--- config.mk ---
export PLATFORM = asap7
export DESIGN_NAME = inv_sub_shift_ark
export DESIGN_NICKNAME = d
export VERILOG_FILES = /design/src/rtl/inv_sub_shift_ark.sv
export SDC_FILE = /design/constraint.sdc
export NUM_CORES = 1
export LEC_CHECK = 0
export BUFFER_PORTS_ARGS = -buffer_cell BUFx2_ASAP7_75t_R
export CORE_ASPECT_RATIO = 1.1
export CORE_MARGIN = 0.75
export CORE_UTILIZATION = 40
export CORNER = BC
export CTS_BUF_LIST = BUFx4_ASAP7_75t_R BUFx8_ASAP7_75t_R BUFx16f_ASAP7_75t_R
export DETAILED_ROUTE_END_ITERATION = 7
export PLACE_DENSITY_LB_ADDON = 0.15
export RECOVER_POWER = 100
export SLEW_MARGIN = 20
export SYNTH_ARGS = -nofsm -noshare
export SYNTH_HDL_FRONTEND = slang
export SYNTH_SLANG_ARGS = --single-unit
--- constraint.sdc ---
# times in ps, capacitances in fF
create_clock -name clk -period 430 [get_ports clk]
set_input_delay 21.5 -clock clk [delete_from_list [all_inputs] [get_ports clk]]
set_output_delay 21.5 -clock clk [all_outputs]
set_load 0.5 [all_outputs]
--- src/rtl/inv_sub_shift_ark.sv ---
// AES decryption round front half: InvShiftRows at capture, then InvSubBytes and
// AddRoundKey over N = 16/BYTES_PER_CYCLE cycles through shared inverse S-box lanes.
module inv_sub_shift_ark #(
    parameter int BYTES_PER_CYCLE = 1
) (
    input  logic         clk,
    input  logic         rst_n,
    input  logic         in_valid,
    output logic         in_ready,
    input  logic [127:0] state_in,
    input  logic [127:0] round_key,
    output logic         out_valid,
    input  logic         out_ready,
    output logic [127:0] state_out,
    output logic         busy
);

    localparam int N     = 16 / BYTES_PER_CYCLE;
    localparam int CNT_W = (N > 1) ? $clog2(N) : 1;

    typedef enum logic [1:0] {
        IDLE,
        SUB,
        DONE
    } fsm_e;

    // Element k of a block_t is byte k = 4c+r, i.e. bits [127-8k -: 8].
    typedef logic [0:15][7:0] block_t;

    localparam logic [0:255][7:0] INV_SBOX = {
        128'h52096ad53036a538bf40a39e81f3d7fb,
        128'h7ce339829b2fff87348e4344c4dee9cb,
        128'h547b9432a6c2233dee4c950b42fac34e,
        128'h082ea16628d924b2765ba2496d8bd125,
        128'h72f8f66486689816d4a45ccc5d65b692,
        128'h6c704850fdedb9da5e154657a78d9d84,
        128'h90d8ab008cbcd30af7e45805b8b34506,
        128'hd02c1e8fca3f0f02c1afbd0301138a6b,
        128'h3a9111414f67dcea97f2cfcef0b4e673,
        128'h96ac7422e7ad3585e2f937e81c75df6e,
        128'h47f11a711d29c5896fb7620eaa18be1b,
        128'hfc563e4bc6d279209adbc0fe78cd5af4,
        128'h1fdda8338807c731b11210592780ec5f,
        128'h60517fa919b54a0d2de57a9f93c99cef,
        128'ha0e03b4dae2af5b0c8ebbb3c83539961,
        128'h172b047eba77d626e169146355210c7d
    };

    // sh(r,c) = s(r,(c-r) mod 4): row r rotates right by r columns.
    function automatic block_t inv_shift_rows(input block_t s);
        block_t sh;
        for (int c = 0; c < 4; c++) begin
            for (int r = 0; r < 4; r++) begin
                sh[4*c + r] = s[4*((c - r) & 3) + r];
            end
        end
        return sh;
    endfunction

    fsm_e             state_q, state_d;
    logic [CNT_W-1:0] cnt_q, cnt_d;
    block_t           sh_q, sh_d;
    block_t           key_q, key_d;
    block_t           res_q, res_d;
    logic             in_ready_q, in_ready_d;
    logic             out_valid_q, out_valid_d;
    logic             busy_q, busy_d;
    logic [3:0]       base;

    // NOTE: every signal gets a default before the case so no path leaves it
    // unassigned; a missing default here would infer a latch.
    always_comb begin
        state_d = state_q;
        cnt_d   = cnt_q;
        sh_d    = sh_q;
        key_d   = key_q;
        res_d   = res_q;
        base    = 4'(int'(cnt_q) * BYTES_PER_CYCLE);

        case (state_q)
            IDLE: begin
                if (in_valid) begin
                    sh_d    = inv_shift_rows(state_in);
                    key_d   = round_key;
                    cnt_d   = '0;
                    state_d = SUB;
                end
            end
            SUB: begin
                for (int l = 0; l < BYTES_PER_CYCLE; l++) begin
                    res_d[base + 4'(l)] = INV_SBOX[sh_q[base + 4'(l)]] ^ key_q[base + 4'(l)];
                end
                if (cnt_q == CNT_W'(N - 1)) begin
                    state_d = DONE;
                end else begin
                    cnt_d = cnt_q + 1'b1;
                end
            end
            DONE: begin
                if (out_ready) begin
                    state_d = IDLE;
                end
            end
            default: state_d = IDLE;
        endcase

        // Handshake flags are registered from the next state so they line up with it.
        in_ready_d  = (state_d == IDLE);
        out_valid_d = (state_d == DONE);
        busy_d      = (state_d != IDLE);
    end

    // NOTE: sequential state uses non-blocking assignments so every flop samples
    // the pre-edge values; the byte registers are small enough to reset outright.
    always_ff @(posedge clk or negedge rst_n) begin
        if (!rst_n) begin
            state_q     <= IDLE;
            cnt_q       <= '0;
            sh_q        <= '0;
            key_q       <= '0;
            res_q       <= '0;
            in_ready_q  <= 1'b1;
            out_valid_q <= 1'b0;
            busy_q      <= 1'b0;
        end else begin
            state_q     <= state_d;
            cnt_q       <= cnt_d;
            sh_q        <= sh_d;
            key_q       <= key_d;
            res_q       <= res_d;
            in_ready_q  <= in_ready_d;
            out_valid_q <= out_valid_d;
            busy_q      <= busy_d;
        end
    end

    assign in_ready  = in_ready_q;
    assign out_valid = out_valid_q;
    assign busy      = busy_q;
    assign state_out = res_q;

endmodule

---- Word-level counts from Yosys, hierarchy flattened ----
Memories as Yosys holds them, arrays and structs flattened.
Cells that the tools add are included.
word-level totals
  bits in registers ....................... 393
  ROM bits ................................ 2048
  logic and storage cells ................. 92
  memories ................................ 1
cells by class
  add/subtract/negate cells ............... 1
  equal/unequal tests ..................... 6
  order comparisons ....................... 3
  reduce and logical (&&, ||, !) cells .... 7
  mux-type cells .......................... 18
  bitwise logic cells ..................... 3
memory list
  memory           words  bits a word  read ports  clocked after Yosys merged registers in  write ports  RTL line  text
  (no name shown)  256    8            1           0                                        0            91        res_d[base + 4'(l)] = INV_SBOX[sh_q[base + 4'(l)]] ^ key_q[base + 4'(l)];
operators with widths
  kind                                                                           count
  128-bit bitwise mux                                                            1
  8-bit binary-select mux with 4-bit select                                      2
  8-bit two-way mux                                                              7
  8-bit demux with 4-bit select                                                  1
  9-bit greater-or-equal comparator (second input constant)                      1
  8-bit inverter with 9-bit output                                               1
  4-bit two-way mux                                                              2
  4-bit case mux with 2 select lines                                             1
  8-bit XOR                                                                      1
  2-bit two-way mux                                                              3
  2-bit case mux with 3 select lines                                             1
  5-bit greater-or-equal comparator (second input constant)                      1
  5-bit by 1-bit less-than comparator with 1-bit output (second input constant)  1
  4-bit inverter with 5-bit output                                               1
  4-bit by 1-bit adder with 4-bit output (second input constant)                 1
  2-bit equality test (second input constant)                                    2
  4-bit equality test (second input constant)                                    1
  2-bit zero test                                                                2
  2-bit != test (second input constant)                                          2
  2-bit nonzero test                                                             2
  3-bit AND reduction                                                            1
  2-bit by 1-bit equality test with 1-bit output (second input constant)         1
  2-bit AND reduction                                                            1
  1-bit logical AND                                                              1

---- Logic depth before layout (Yosys ltp) ----
Gate-level depths: netlist of run 1.
  word-level depth ........................ 10
  depth in mapped cells ................... 18
  mapped depth without buffers ............ 11

---- Worst setup path after synthesis of run 1 ----
No wires, ideal clock.
  kind .................................... flip-flop to flip-flop
  start ................................... register cnt_q[1]
  end ..................................... register res_q, in the netlist state_out[66]
  setup time .............................. 14.8 ps
  buffers on the path ..................... 4
  cell stages (with the launch flop) ...... 16
  path slack .............................. 25.4 ps
  arrival time ............................ 389.8 ps
  cells stage by stage .................... DFFASRHQNx1 -> INVx2 -> BUFx2 -> OA211x2 -> OA33x2 -> AND3x1 -> BUFx6f -> BUFx3 -> OA211x2 -> OR4x1 -> OA211x2 -> OR5x1 -> OA31x2 -> XOR2x2 -> BUFx3 -> AO21x1
on the way
  cells in the longest elaborated chain, start to end .. 10
  elaborated cells on any way between the ends .. 18
ends and longest elaborated chain
  item                                                        RTL line  text
  start, declared                                             61        logic [CNT_W-1:0] cnt_q, cnt_d;
  start signal, assigned                                      127       cnt_q <= cnt_d;
  4-bit inverter with 5-bit output (implied by the code) (*)  91
  8-bit binary-select mux with 4-bit select                   91
  8-bit two-way mux (implied by the code) (2 in a row)        91
  8-bit inverter with 9-bit output (implied by the code)      91
  memory read 256 x 8 bit                                     n/a
  8-bit two-way mux (implied by the code) (2 in a row)        91
  8-bit XOR                                                   91
  128-bit bitwise mux (*)                                     91
  end signal, assigned                                        130       res_q <= res_d;
  end, declared                                               64        block_t res_q, res_d;
Every way passes the cells marked *; elsewhere a longest branch is shown, timed or not. The select of a mux whose other input is x is not followed.
A chain may end at the register's enable or synchronous reset.

---- Worst setup path in the final report of run 1 ----
  start ................................... register cnt_q[0]
  end ..................................... register res_q, in the netlist state_out[117]
Same word-level chain as after synthesis.

==> metrics.txt, run 1 <==
# TYPE chip_impl_metric gauge
chip_impl_info{name="rsz_0062_raised_after_global_routing",value="yes"} 1
chip_impl_info{name="worst_hold_startpoint",value="state_in[31]"} 1
chip_impl_metric{name="synthesis.yosys.warnings",unit=""} 1
chip_impl_metric{name="critical_path_required",unit="ps"} 496
chip_impl_metric{name="drc_errors",unit=""} 0
chip_impl_metric{name="final_antenna_net_count",unit=""} 0
chip_impl_metric{name="groute.usage.overall",unit="%"} 13.3
chip_impl_info{name="worst_r2r_startpoint",value="cnt_q[0]"} 1
chip_impl_info{name="global_route_layer_with_the_greatest_usage",value="M2"} 1
chip_impl_metric{name="synthXorXnorAreaFrac",unit="%"} 0.267
chip_impl_info{name="synth_comb_area_leader",value="compound AO/OA/AOI/OAI gates"} 1
chip_impl_metric{name="postSynth.asyncResetShare",unit="%"} 100
chip_impl_metric{name="stdcell_count",unit=""} 4691
chip_impl_metric{name="tightestPinTransition",unit="ps"} 344
chip_impl_metric{name="ctsLongestPathBuffers",unit=""} 3
chip_impl_metric{name="die_height",unit="um"} 33.0
chip_impl_metric{name="io_buffer_count",unit=""} 390
chip_impl_metric{name="synthDominantCellAreaShare",unit="%"} 41.3
chip_impl_metric{name="postSynthAreaPerCell",unit="sq um"} 0.132
chip_impl_metric{name="finClkSkew",unit="ps"} 11.8
chip_impl_metric{name="ys_types",unit=""} 47
chip_impl_metric{name="post-dp-hpwl",unit="um"} 7920
chip_impl_metric{name="wire_per_inst",unit="um"} 2.52
chip_impl_metric{name="cp_max_fo",unit=""} 36
chip_impl_metric{name="post_drt_via_cell_ratio",unit=""} 7.27
chip_impl_metric{name="drv_slew",unit=""} 34
chip_impl_metric{name="drtIter0Drc",unit=""} 977
chip_impl_info{name="synth_ff_type",value="DFFASRHQNx1_ASAP7_75t_R"} 1
chip_impl_metric{name="fp.coreArea",unit="sq um"} 895
chip_impl_info{name="terminus_of_the_critical_flop_to_flop_path",value="state_out[117]"} 1
chip_impl_info{name="netlist.top_cell.by_area",value="DFFASRHQNx1_ASAP7_75t_R"} 1
chip_impl_metric{name="clock_pin_transition_on_the_worst_setup_and_hold_timing_paths",unit="ps"} 17
chip_impl_metric{name="routabilityCongestion",unit=""} 0.631
chip_impl_metric{name="die_x_extent",unit="um"} 30.1
chip_impl_metric{name="synth_seq_area_share",unit="%"} 41.3
chip_impl_metric{name="layout_area_growth_over_synthesis",unit="%"} 36.2
chip_impl_metric{name="cap_viol_max_count",unit=""} 0
chip_impl_metric{name="starting_density_of_the_core",unit="%"} 40.2
chip_impl_metric{name="fillCellCount",unit=""} 4501
chip_impl_info{name="violations",value="slew limit, setup timing"} 1
chip_impl_metric{name="firstDrtPassIters",unit=""} 6
chip_impl_metric{name="reg2reg_slack",unit="ps"} -4
chip_impl_metric{name="worstHoldPathCells",unit=""} 6
chip_impl_metric{name="synth.cell_area",unit="sq um"} 360
chip_impl_info{name="crit_path_cell_trace",value="BUFx6f > BUFx12f > NAND2x1 > OA211x2 > OR3x2 > NAND3x2 > BUFx10 > NAND2x1 > AO21x1 > AO21x1 > AND5x1 > OA211x2 > OR5x1 > BUFx6f > OA21x2"} 1
chip_impl_metric{name="syn-instance-count",unit=""} 2728
chip_impl_metric{name="insertedDiodeCount",unit=""} 0
chip_impl_metric{name="synthSimpleGateAreaFrac",unit="%"} 23.6
chip_impl_metric{name="synth_fa_ha_area_share",unit="%"} 0.0365
chip_impl_metric{name="core.rowCount",unit=""} 116
chip_impl_metric{name="clock_latency_on_the_worst_skew_pair",unit="ps"} 78
chip_impl_metric{name="clock_sink_count",unit=""} 392
chip_impl_info{name="crit_type",value="flop to flop"} 1
chip_impl_metric{name="hold_viol_final",unit=""} 0
chip_impl_info{name="cts_tree",value="done"} 1
chip_impl_metric{name="critPathMaxStageDelay",unit="ps"} 46
chip_impl_metric{name="dieArea",unit="sq um"} 992
chip_impl_metric{name="timing.final.setup_violations",unit=""} 28
chip_impl_info{name="worstSetupEndpointType",value="flop"} 1
chip_impl_metric{name="placed_cells_incl_taps",unit=""} 3697
chip_impl_metric{name="grt_pass1_wl",unit="um"} 16700
chip_impl_metric{name="yosys_register_bits",unit=""} 392
chip_impl_metric{name="timing.final.crit_share",unit="%"} 101
chip_impl_metric{name="htree_num_levels",unit=""} 1
chip_impl_info{name="netlist_top_cells_area",value="DFFASRHQNx1_ASAP7_75t_R 41%, AO21x1_ASAP7_75t_R 11%, AND2x2_ASAP7_75t_R 6.5%"} 1
chip_impl_metric{name="final.setup.tns",unit="ps"} -61.2
chip_impl_metric{name="finish.net_count",unit=""} 4646
chip_impl_metric{name="cp.arrival",unit="ps"} 500
chip_impl_metric{name="post_place_worst_slack",unit="ps"} 3.06
chip_impl_metric{name="grt_util_m3",unit="%"} 28.3
chip_impl_metric{name="postLayoutSetupSlackWorst",unit="ps"} -4.36
chip_impl_metric{name="dr_total_vias",unit=""} 34100
chip_impl_info{name="worst_setup_path_start_kind",value="flop"} 1
chip_impl_metric{name="slew_headroom",unit="%"} -7.45
chip_impl_metric{name="max_freq",unit="MHz"} 2300
chip_impl_info{name="hold_path_end",value="sh_q[31]"} 1
chip_impl_metric{name="fin_hold_ws",unit="ps"} 2.29
chip_impl_metric{name="number_of_global_route_vias_before_repair",unit=""} 29600
chip_impl_metric{name="io-pin-count",unit=""} 391
chip_impl_metric{name="grt_max_degree",unit=""} 90
chip_impl_metric{name="worstRegToRegCells",unit=""} 15
chip_impl_info{name="holdCritPathClass",value="input pin to flop"} 1
chip_impl_metric{name="drive_gt1_share",unit="%"} 48.1
chip_impl_info{name="clk_root_buffer_cell",value="BUFx8_ASAP7_75t_R"} 1
chip_impl_metric{name="grt.m4_usage",unit="%"} 2.46
chip_impl_metric{name="globalRouteOverflowTotal",unit=""} 0
chip_impl_info{name="layout.cells.most_common",value="BUFx2_ASAP7_75t_R"} 1
chip_impl_metric{name="postRouteWirelength",unit="um"} 11800
chip_impl_metric{name="grt_use_m2",unit="%"} 31.6
chip_impl_metric{name="cts-buffers-inserted",unit=""} 22
chip_impl_metric{name="final_period_minus_worst_setup_slack",unit="ps"} 434
chip_impl_metric{name="synth_compound_area_share",unit="%"} 26.0
chip_impl_info{name="worst_path_max_delay_cell",value="DFFASRHQNx1_ASAP7_75t_R"} 1
chip_impl_info{name="layout.cells.most_common_list",value="1339 x BUFx2_ASAP7_75t_R, 438 x AO21x1_ASAP7_75t_R, 392 x DFFASRHQNx1_ASAP7_75t_R, 392 x TIEHIx1_ASAP7_75t_R, 276 x INVx1_ASAP7_75t_R"} 1
chip_impl_info{name="outcome",value="finished, violations left"} 1
==> cell type report <==
cell class              count  area (sq um)  share of cell area (%)
clock buffers              29          7.55                    1.54
inverters                 277          12.2                    2.48
clock inverters             9          1.24                   0.253
multi-input cells        1811           180                    36.7
flip-flops and latches    392           149                    30.3
well taps                 291          8.49                    1.73
repair buffers           1490           115                    23.4
tie cells                 392          17.1                    3.50
==> metal layers <==
layer  vias up  wire (um)
M1       12300          -
M2       18600       4000
M3        2944       6070
M4         336       1410
M5           0        354
M6           0          0
M7           -          0
==> stage by stage <==
stage / cell area, sq um / util (%)
2_1_floorplan: 377 / -
3_3_place_gp: 410 / 45.9
3_5_place_dp: 410 / 45.9
4_1_cts: 474 / 53.0
5_1_grt: 490 / 54.8
6_report: 490 / 54.8
==> logic make-up after synthesis <==
family | after synthesis
adders and majority gates | 1
other | 1
xor gates and xnor gates | 6
AOI/OAI and AO/OA | 868
buffers and inverters | 524
and+or+nand+nor | 936
DFF | 392
==> worst max-delay path, delay by kind of cell (launching register included) <==
family	cells	cell delay [ps]
AND/OR/NAND/NOR	6	149
AO/OA/AOI/OAI	5	105
flip-flops	1	46
buffers and inverters	4	81
==> timing repair <==
| action | CTS | global route |
|---|---|---|
| gates resized for setup | 2 | 32 |
| hold buffers | 750 | 191 |
| hold endpoints to repair | 367 | 151 |
| pin swaps | 0 | 11 |
| cloned | 0 | 2 |
| endpoints found under the setup margin | 8 | 124 |
| setup buffers | 1 | 11 |
==> worst max path at each step <==
stage	start	end	cells after the start
2_1_floorplan	cnt_q[1]	state_out[66]	15
3_3_place_gp	cnt_q[1]	state_out[66]	12
3_5_place_dp	cnt_q[0]	state_out[90]	14
4_1_cts	cnt_q[1]	state_out[122]	12
5_1_grt	cnt_q[0]	state_out[71]	16
6_report	cnt_q[0]	state_out[117]	15
==> sequential cells by signal, indices dropped and copies added, names as in the netlist <==
register / flops
key_q: 128
state_out: 128
cnt_q: 4
busy: 1
state_q: 1
sh_q: 128
in_ready: 1
out_valid: 1
==> synth_stat cells, types with 2 or more instances <==
cell type,number
AO21x1_ASAP7_75t_R,438
DFFASRHQNx1_ASAP7_75t_R,392
INVx1_ASAP7_75t_R,276
AND2x2_ASAP7_75t_R,266
NAND2x1_ASAP7_75t_R,215
BUFx2_ASAP7_75t_R,202
OA211x2_ASAP7_75t_R,186
NOR2x1_ASAP7_75t_R,151
OR3x1_ASAP7_75t_R,137
OA21x2_ASAP7_75t_R,64
AND3x1_ASAP7_75t_R,44
AND4x1_ASAP7_75t_R,44
AOI21x1_ASAP7_75t_R,43
OR4x1_ASAP7_75t_R,36
BUFx3_ASAP7_75t_R,34
AO32x1_ASAP7_75t_R,29
AOI221x1_ASAP7_75t_R,23
OA31x2_ASAP7_75t_R,20
AO221x1_ASAP7_75t_R,19
OR2x2_ASAP7_75t_R,14
OAI21x1_ASAP7_75t_R,10
OR5x1_ASAP7_75t_R,9
BUFx6f_ASAP7_75t_R,8
NAND3x1_ASAP7_75t_R,8
OA33x2_ASAP7_75t_R,8
AOI211x1_ASAP7_75t_R,6
AOI22x1_ASAP7_75t_R,6
NOR3x1_ASAP7_75t_R,5
XNOR2x2_ASAP7_75t_R,5
AO22x1_ASAP7_75t_R,4
AND3x2_ASAP7_75t_R,3
OA22x2_ASAP7_75t_R,3
AO31x2_ASAP7_75t_R,2
AO33x2_ASAP7_75t_R,2
BUFx12f_ASAP7_75t_R,2
NAND3x2_ASAP7_75t_R,2
OAI22x1_ASAP7_75t_R,2
Power of run 1 is left out: the tool's default activity adds up to more than one toggle a clock period on the data nets, which glitch-free logic cannot reach.
==> run 2, diff against run 1 <==
--- a/config.mk
+++ b/config.mk
@@ -5,13 +5,13 @@
 export SDC_FILE = /design/constraint.sdc
 export NUM_CORES = 1
 export LEC_CHECK = 0
-export BUFFER_PORTS_ARGS = -buffer_cell BUFx2_ASAP7_75t_R
 export CORE_ASPECT_RATIO = 1.1
 export CORE_MARGIN = 0.75
 export CORE_UTILIZATION = 40
 export CORNER = BC
 export CTS_BUF_LIST = BUFx4_ASAP7_75t_R BUFx8_ASAP7_75t_R BUFx16f_ASAP7_75t_R
 export DETAILED_ROUTE_END_ITERATION = 7
+export DONT_BUFFER_PORTS = 1
 export PLACE_DENSITY_LB_ADDON = 0.15
 export RECOVER_POWER = 100
 export SLEW_MARGIN = 20
==> run 2 against run 1 <==
Against the previous run: the flow finishes with violations (capacitance limit, slew limit, setup timing); final cell count fell by 1.8%; first-iteration DRC count rose by 15%; critical endpoint is now state_out[87]; global-route usage fell by 0.43 points; critical path depth rose by 1; clock skew rose by 1.7 ps; critical path type unchanged; register-to-register slack improved by 3 ps.
==> metrics.txt, run 2 (synthesis results as in run 1) <==
# TYPE chip_impl_metric gauge
chip_impl_info{name="outcome",value="finished, violations left"} 1
chip_impl_info{name="violations",value="capacitance limit, slew limit, setup timing"} 1
chip_impl_metric{name="die_x_extent",unit="um"} 30.1
chip_impl_metric{name="io-pin-count",unit=""} 391
chip_impl_info{name="worst_setup_path_start_kind",value="flop"} 1
chip_impl_info{name="terminus_of_the_critical_flop_to_flop_path",value="state_out[87]"} 1
chip_impl_info{name="layout.cells.most_common_list",value="1252 x BUFx2_ASAP7_75t_R, 438 x AO21x1_ASAP7_75t_R, 392 x DFFASRHQNx1_ASAP7_75t_R, 392 x TIEHIx1_ASAP7_75t_R, 276 x INVx1_ASAP7_75t_R"} 1
chip_impl_metric{name="finish.net_count",unit=""} 4559
chip_impl_metric{name="groute.usage.overall",unit="%"} 12.9
chip_impl_info{name="cts_tree",value="done"} 1
chip_impl_info{name="setup.worst_path.start",value="cnt_q[0]"} 1
chip_impl_metric{name="cap_viol_max_count",unit=""} 2
chip_impl_metric{name="drc_errors",unit=""} 0
chip_impl_metric{name="cts-buffers-inserted",unit=""} 22
chip_impl_metric{name="starting_density_of_the_core",unit="%"} 40.2
chip_impl_metric{name="routabilityCongestion",unit=""} 0.620
chip_impl_metric{name="drive_gt1_share",unit="%"} 47.1
chip_impl_info{name="layout.cells.most_common",value="BUFx2_ASAP7_75t_R"} 1
chip_impl_info{name="crit_top_cell",value="BUFx6f_ASAP7_75t_R"} 1
chip_impl_metric{name="clock_pin_transition_on_the_worst_setup_and_hold_timing_paths",unit="ps"} 22
chip_impl_metric{name="ctsLongestPathBuffers",unit=""} 3
chip_impl_metric{name="finClkSkew",unit="ps"} 13.4
chip_impl_metric{name="cp_max_fo",unit=""} 37
chip_impl_info{name="cpLargestDelayFamily",value="compound AO/OA/AOI/OAI gates"} 1
chip_impl_metric{name="insertedDiodeCount",unit=""} 0
chip_impl_metric{name="hold_viol_final",unit=""} 0
chip_impl_metric{name="slew_headroom",unit="%"} -55.7
chip_impl_metric{name="post_drt_via_cell_ratio",unit=""} 7.42
chip_impl_metric{name="htree_num_levels",unit=""} 1
chip_impl_metric{name="clock_latency_on_the_worst_skew_pair",unit="ps"} 80
chip_impl_metric{name="die_height",unit="um"} 33.0
chip_impl_metric{name="worstRegToRegCells",unit=""} 16
chip_impl_metric{name="fin_hold_ws",unit="ps"} 0.266
chip_impl_metric{name="layout.cell_area.non_filler",unit="sq um"} 484
chip_impl_metric{name="drtIter0Drc",unit=""} 1125
chip_impl_info{name="worst_r2r_startpoint",value="cnt_q[0]"} 1
chip_impl_info{name="worstSetupEndpointType",value="flop"} 1
chip_impl_metric{name="grt_pass1_wl",unit="um"} 16100
chip_impl_metric{name="core.rowCount",unit=""} 116
chip_impl_metric{name="placed_cells_incl_taps",unit=""} 3319
chip_impl_metric{name="tightestPinTransition",unit="ps"} 498
chip_impl_metric{name="post-dp-hpwl",unit="um"} 7680
chip_impl_metric{name="postLayoutSetupSlackWorst",unit="ps"} -0.935
chip_impl_metric{name="wire_per_inst",unit="um"} 2.65
chip_impl_metric{name="worstPathBufferInverterCount",unit=""} 5
chip_impl_metric{name="dr_total_vias",unit=""} 34200
chip_impl_metric{name="drv_slew",unit=""} 264
chip_impl_info{name="hold_path_end",value="key_q[3]"} 1
chip_impl_metric{name="final_period_minus_worst_setup_slack",unit="ps"} 431
chip_impl_metric{name="fp.coreArea",unit="sq um"} 895
chip_impl_metric{name="max_freq",unit="MHz"} 2320
chip_impl_metric{name="postPlaceCellArea",unit="sq um"} 384
chip_impl_metric{name="stdcell_count",unit=""} 4606
chip_impl_metric{name="reg2reg_slack",unit="ps"} -0.9
chip_impl_metric{name="detailroute.wirelength.m4",unit="um"} 1600
chip_impl_info{name="worst_hold_startpoint",value="round_key[3]"} 1
chip_impl_metric{name="critical_path_required",unit="ps"} 488
chip_impl_metric{name="final_antenna_net_count",unit=""} 0
chip_impl_metric{name="worstHoldPathCells",unit=""} 6
chip_impl_metric{name="number_of_global_route_vias_before_repair",unit=""} 27500
chip_impl_metric{name="io_buffer_count",unit=""} 0
chip_impl_info{name="clk_root_buffer_cell",value="BUFx8_ASAP7_75t_R"} 1
chip_impl_metric{name="timing.final.crit_share",unit="%"} 100
chip_impl_metric{name="clock_sink_count",unit=""} 392
chip_impl_metric{name="layout_area_growth_over_synthesis",unit="%"} 34.5
chip_impl_info{name="crit_path_cell_trace",value="BUFx6f > BUFx10 > NAND2x1 > OA211x2 > OR3x2 > AND3x4 > BUFx6f > BUFx4f > AO21x1 > AO21x1 > OA21x2 > AO32x1 > OA21x2 > NOR3x1 > BUFx6f > OA31x2"} 1
chip_impl_metric{name="timing.final.setup_violations",unit=""} 10
chip_impl_metric{name="dieArea",unit="sq um"} 992
chip_impl_metric{name="grt_max_degree",unit=""} 150
chip_impl_metric{name="firstDrtPassIters",unit=""} 5
chip_impl_info{name="worst_path_max_delay_cell",value="DFFASRHQNx1_ASAP7_75t_R"} 1
chip_impl_metric{name="wl_m3",unit="um"} 6160
chip_impl_metric{name="cp.arrival",unit="ps"} 489
chip_impl_metric{name="critPathMaxStageDelay",unit="ps"} 43
chip_impl_metric{name="wl_m2",unit="um"} 4000
chip_impl_metric{name="globalRouteOverflowTotal",unit=""} 0
chip_impl_info{name="holdCritPathClass",value="input pin to flop"} 1
chip_impl_metric{name="postRouteWirelength",unit="um"} 12200
chip_impl_info{name="crit_type",value="flop to flop"} 1
run 2: cell types whose count changed in the layout (fill, tap and decap cells not counted), sizes merged:
cell,change
BUF,-87
INV,+2
run 2: repair_timing:
action	in CTS	in global routing
setup buffers	0	5
hold buffers	674	564
endpoints found under the hold margin	547	250
setup endpoints to repair	0	103
run 2: worst reg2reg max path, delay by kind of cell, from the launching register on:
family / cells / stage delay, ps
compound gates: 7 / 157
flops: 1 / 43
buf+inv: 5 / 112
simple gates: 4 / 102
run 2: how the worst max path moves through the flow:
stage          cells past startpoint             to
6_report                          16  state_out[87]
5_1_grt                           17  state_out[88]
4_1_cts                           13  state_out[18]
3_5_place_dp                      13  state_out[90]
3_3_place_gp                      13  state_out[90]
2_1_floorplan                     15  state_out[66]
run 2: area by class of cell:
class / count / area, sq um
Clock buffer: 29 / 7.77
Clock inverter: 11 / 1.39
Tie cell: 392 / 17.1
Tap cell: 291 / 8.49
Fill cell: 4294 / 411
Multi-Input combinational cell: 1811 / 180
Sequential cell: 392 / 149
Timing Repair Buffer: 1403 / 108
Inverter: 277 / 12.1
run 2: per-stage QoR:
step / setup WS [ps] / utilization [%] / TNS (ps)
after floorplan: 25.4 / - / 0
after global placement: 14.5 / 42.9 / 0
after detailed placement: 13.8 / 43.0 / 0
after CTS: 8.09 / 49.5 / 0
after global routing: -4.15 / 54.1 / -101
final: -0.935 / 54.1 / -6.09
run 2: layer usage:
metal  track usage, %  vias to the layer above  part of all wire [%]
M2               30.3                    18500                    33
M7                  0                        -                     0
M4               3.44                      384                    13
M5               2.65                        0                   3.5
M1                  -                    12100                     -
M6                  0                        0                     0
M3               26.5                     3243                    51
Power of run 2 is left out for the same reason.
==> run 3, diff against run 2 <==
==> constraint.sdc (replaced) <==
# times in ps, capacitances in fF
create_clock -name clk -period 380 [get_ports clk]
set_input_delay 38 -clock clk [delete_from_list [all_inputs] [get_ports clk]]
set_output_delay 38 -clock clk [all_outputs]
set_load 0.5 [all_outputs]
==> run 3 against run 2 <==
Against the previous run: first-iteration DRC count is 16% lower; critical path depth is 1 higher; largest cell class unchanged; register-to-register slack worse by 39 ps; global-route usage is 0.35 points higher; the flow still finishes with violations (capacitance limit, slew limit, setup timing); clock skew is 3.0 ps lower; worst setup slack worse by 39 ps; sequential share of layout area is 0.61 points higher; die area stayed put; wire length is 4.8% lower; via count is 4.3% lower; worst hold slack better by 4.5 ps.
==> metrics.txt, run 3 (synthesis results as in run 1) <==
# TYPE chip_impl_metric gauge
chip_impl_info{name="cpLargestDelayFamily",value="compound AO/OA/AOI/OAI gates"} 1
chip_impl_info{name="rsz_0062_raised_after_global_routing",value="yes"} 1
chip_impl_metric{name="wl_m2",unit="um"} 4070
chip_impl_info{name="worst_setup_path_start_kind",value="flop"} 1
chip_impl_metric{name="cp.arrival",unit="ps"} 480
chip_impl_info{name="worstSetupEndpointType",value="flop"} 1
chip_impl_metric{name="clock_sink_count",unit=""} 392
chip_impl_metric{name="cap_viol_max_count",unit=""} 2
chip_impl_metric{name="worstRegToRegCells",unit=""} 17
chip_impl_metric{name="drive_gt1_share",unit="%"} 44.7
chip_impl_metric{name="ctsLongestPathBuffers",unit=""} 3
chip_impl_metric{name="grt_pass1_wl",unit="um"} 16500
chip_impl_metric{name="detailroute.wirelength.m4",unit="um"} 1330
chip_impl_metric{name="die_height",unit="um"} 33.0
chip_impl_metric{name="groute.usage.overall",unit="%"} 13.2
chip_impl_metric{name="clock_latency_on_the_worst_skew_pair",unit="ps"} 78
chip_impl_metric{name="dieArea",unit="sq um"} 992
chip_impl_metric{name="core.rowCount",unit=""} 116
chip_impl_metric{name="worstPathBufferInverterCount",unit=""} 6
chip_impl_metric{name="tightestPinTransition",unit="ps"} 408
chip_impl_metric{name="finClkSkew",unit="ps"} 10.4
chip_impl_info{name="worst_path_max_delay_cell",value="DFFASRHQNx1_ASAP7_75t_R"} 1
chip_impl_info{name="terminus_of_the_critical_flop_to_flop_path",value="state_out[97]"} 1
chip_impl_info{name="clk_root_buffer_cell",value="BUFx8_ASAP7_75t_R"} 1
chip_impl_metric{name="number_of_global_route_vias_before_repair",unit=""} 28300
chip_impl_info{name="violations",value="capacitance limit, slew limit, setup timing"} 1
chip_impl_metric{name="final_period_minus_worst_setup_slack",unit="ps"} 420
chip_impl_metric{name="fp.coreArea",unit="sq um"} 895
chip_impl_metric{name="slew_headroom",unit="%"} -27.4
chip_impl_metric{name="io-pin-count",unit=""} 391
chip_impl_info{name="layout.cells.most_common_list",value="932 x BUFx2_ASAP7_75t_R, 438 x AO21x1_ASAP7_75t_R, 392 x DFFASRHQNx1_ASAP7_75t_R, 392 x TIEHIx1_ASAP7_75t_R, 275 x INVx1_ASAP7_75t_R"} 1
chip_impl_metric{name="layout_area_growth_over_synthesis",unit="%"} 31.9
chip_impl_metric{name="drtIter0Drc",unit=""} 949
chip_impl_metric{name="cp_max_fo",unit=""} 16
chip_impl_info{name="crit_path_cell_trace",value="BUFx6f > BUFx12f > NAND2x1 > OA211x2 > OA33x2 > BUFx6f > NAND3x2 > BUFx6f > BUFx6f > NAND2x2 > OA211x2 > OR3x1 > AO21x1 > AO21x1 > OR5x1 > BUFx6f > AOI21x1"} 1
chip_impl_info{name="cts_tree",value="done"} 1
chip_impl_metric{name="dr_total_vias",unit=""} 32700
chip_impl_info{name="layout.cells.most_common",value="BUFx2_ASAP7_75t_R"} 1
chip_impl_info{name="outcome",value="finished, violations left"} 1
chip_impl_metric{name="drv_slew",unit=""} 127
chip_impl_metric{name="critPathMaxStageDelay",unit="ps"} 50
chip_impl_metric{name="final_antenna_net_count",unit=""} 0
chip_impl_info{name="holdCritPathClass",value="input pin to flop"} 1
chip_impl_info{name="crit_type",value="flop to flop"} 1
chip_impl_metric{name="drc_errors",unit=""} 0
chip_impl_metric{name="reg2reg_slack",unit="ps"} -40
chip_impl_info{name="worst_r2r_startpoint",value="cnt_q[0]"} 1
chip_impl_metric{name="htree_num_levels",unit=""} 1
chip_impl_metric{name="cts-buffers-inserted",unit=""} 22
chip_impl_metric{name="io_buffer_count",unit=""} 0
chip_impl_info{name="setup.worst_path.start",value="cnt_q[0]"} 1
chip_impl_metric{name="cp.depth",unit=""} 17
chip_impl_metric{name="wl_m3",unit="um"} 5870
chip_impl_metric{name="post_drt_via_cell_ratio",unit=""} 7.43
chip_impl_metric{name="globalRouteOverflowTotal",unit=""} 0
chip_impl_metric{name="clock_pin_transition_on_the_worst_setup_and_hold_timing_paths",unit="ps"} 18
chip_impl_metric{name="postRouteWirelength",unit="um"} 11600
chip_impl_metric{name="die_x_extent",unit="um"} 30.1
chip_impl_metric{name="max_freq",unit="MHz"} 2380
chip_impl_metric{name="finish.net_count",unit=""} 4355
chip_impl_metric{name="insertedDiodeCount",unit=""} 0
chip_impl_metric{name="timing.final.crit_share",unit="%"} 111
chip_impl_metric{name="timing.final.setup_violations",unit=""} 138
chip_impl_metric{name="starting_density_of_the_core",unit="%"} 40.2
chip_impl_metric{name="hold_viol_final",unit=""} 0
chip_impl_metric{name="critical_path_required",unit="ps"} 440
chip_impl_metric{name="placed_cells_incl_taps",unit=""} 3430
chip_impl_metric{name="firstDrtPassIters",unit=""} 4
chip_impl_metric{name="grt_max_degree",unit=""} 147
chip_impl_metric{name="postLayoutSetupSlackWorst",unit="ps"} -40.4
chip_impl_metric{name="stdcell_count",unit=""} 4402
chip_impl_metric{name="wire_per_inst",unit="um"} 2.64
chip_impl_metric{name="post-dp-hpwl",unit="um"} 8050
chip_impl_info{name="crit_top_cell",value="BUFx6f_ASAP7_75t_R"} 1
chip_impl_metric{name="routabilityCongestion",unit=""} 0.631
chip_impl_info{name="setup_crit_end",value="state_out[97]"} 1
-- run 3: changes by cell type in the layout (fill, tap and decap cells not counted), sizes merged --
cell     change
XOR2         +1
BUF        -209
INV          +1
CKINVDC      +3
-- run 3: worst min-delay path by stage --
stage / end / from / cells after the start / slack [ps]
after floorplan: in_ready / rst_n / 0 / 12
after global placement: state_out[111] / rst_n / 0 / 30
after detailed placement: state_out[80] / rst_n / 0 / 29
after CTS: sh_q[62] / state_in[62] / 3 / -23
after global routing: key_q[71] / round_key[71] / 5 / 1
final: key_q[114] / round_key[114] / 4 / 5
-- run 3: per-layer routing --
| layer | GRT usage [%] | share of wire (%) |
|---|---|---|
| M7 | 0 | 0 |
| M6 | 0 | 0 |
| M5 | 2.41 | 2.9 |
| M4 | 3.54 | 11 |
| M3 | 27.6 | 51 |
| M2 | 31.0 | 35 |
-- run 3: cell type report --
| type | count | area [sq um] |
|---|---|---|
| repair buffers | 1198 | 97.3 |
| inverters | 277 | 12.2 |
| well taps | 291 | 8.49 |
| multi-input cells | 1812 | 181 |
| clock inverters | 15 | 2.83 |
| tie cells | 392 | 17.1 |
| fillers | 4551 | 420 |
| flip-flops and latches | 392 | 149 |
| clock buffers | 25 | 7.07 |
-- run 3: metrics by stage --
step	TNS (ps)	util, %	instance area [sq um]	hold WS (ps)	setup WS, ps
finish	-4111	53.0	474	4.79	-40.4
detailed placement	-2548	44.2	395	29.1	-27.6
CTS	-2625	51.2	458	-22.9	-27.7
floorplan	-381	-	378	12.2	-8.94
global placement	-2372	44.2	395	30.0	-25.6
global route	-4836	53.0	474	1.33	-43.9
-- run 3: what timing repair did --
item / in CTS / in global routing
gates cloned: 2 / 0
endpoints found under the setup margin: 128 / 129
endpoints found under the hold margin: 395 / 158
hold buffers: 697 / 220
setup buffers: 5 / 5
pin swaps: 8 / 25
-- run 3: tightest hold or removal path: cells and delay by family --
family / cells / cell delay, ps
buffers and inverters: 2 / 25
and+or+nand+nor: 1 / 15
AOI/OAI and AO/OA: 1 / 13
Power of run 3 is left out for the same reason.
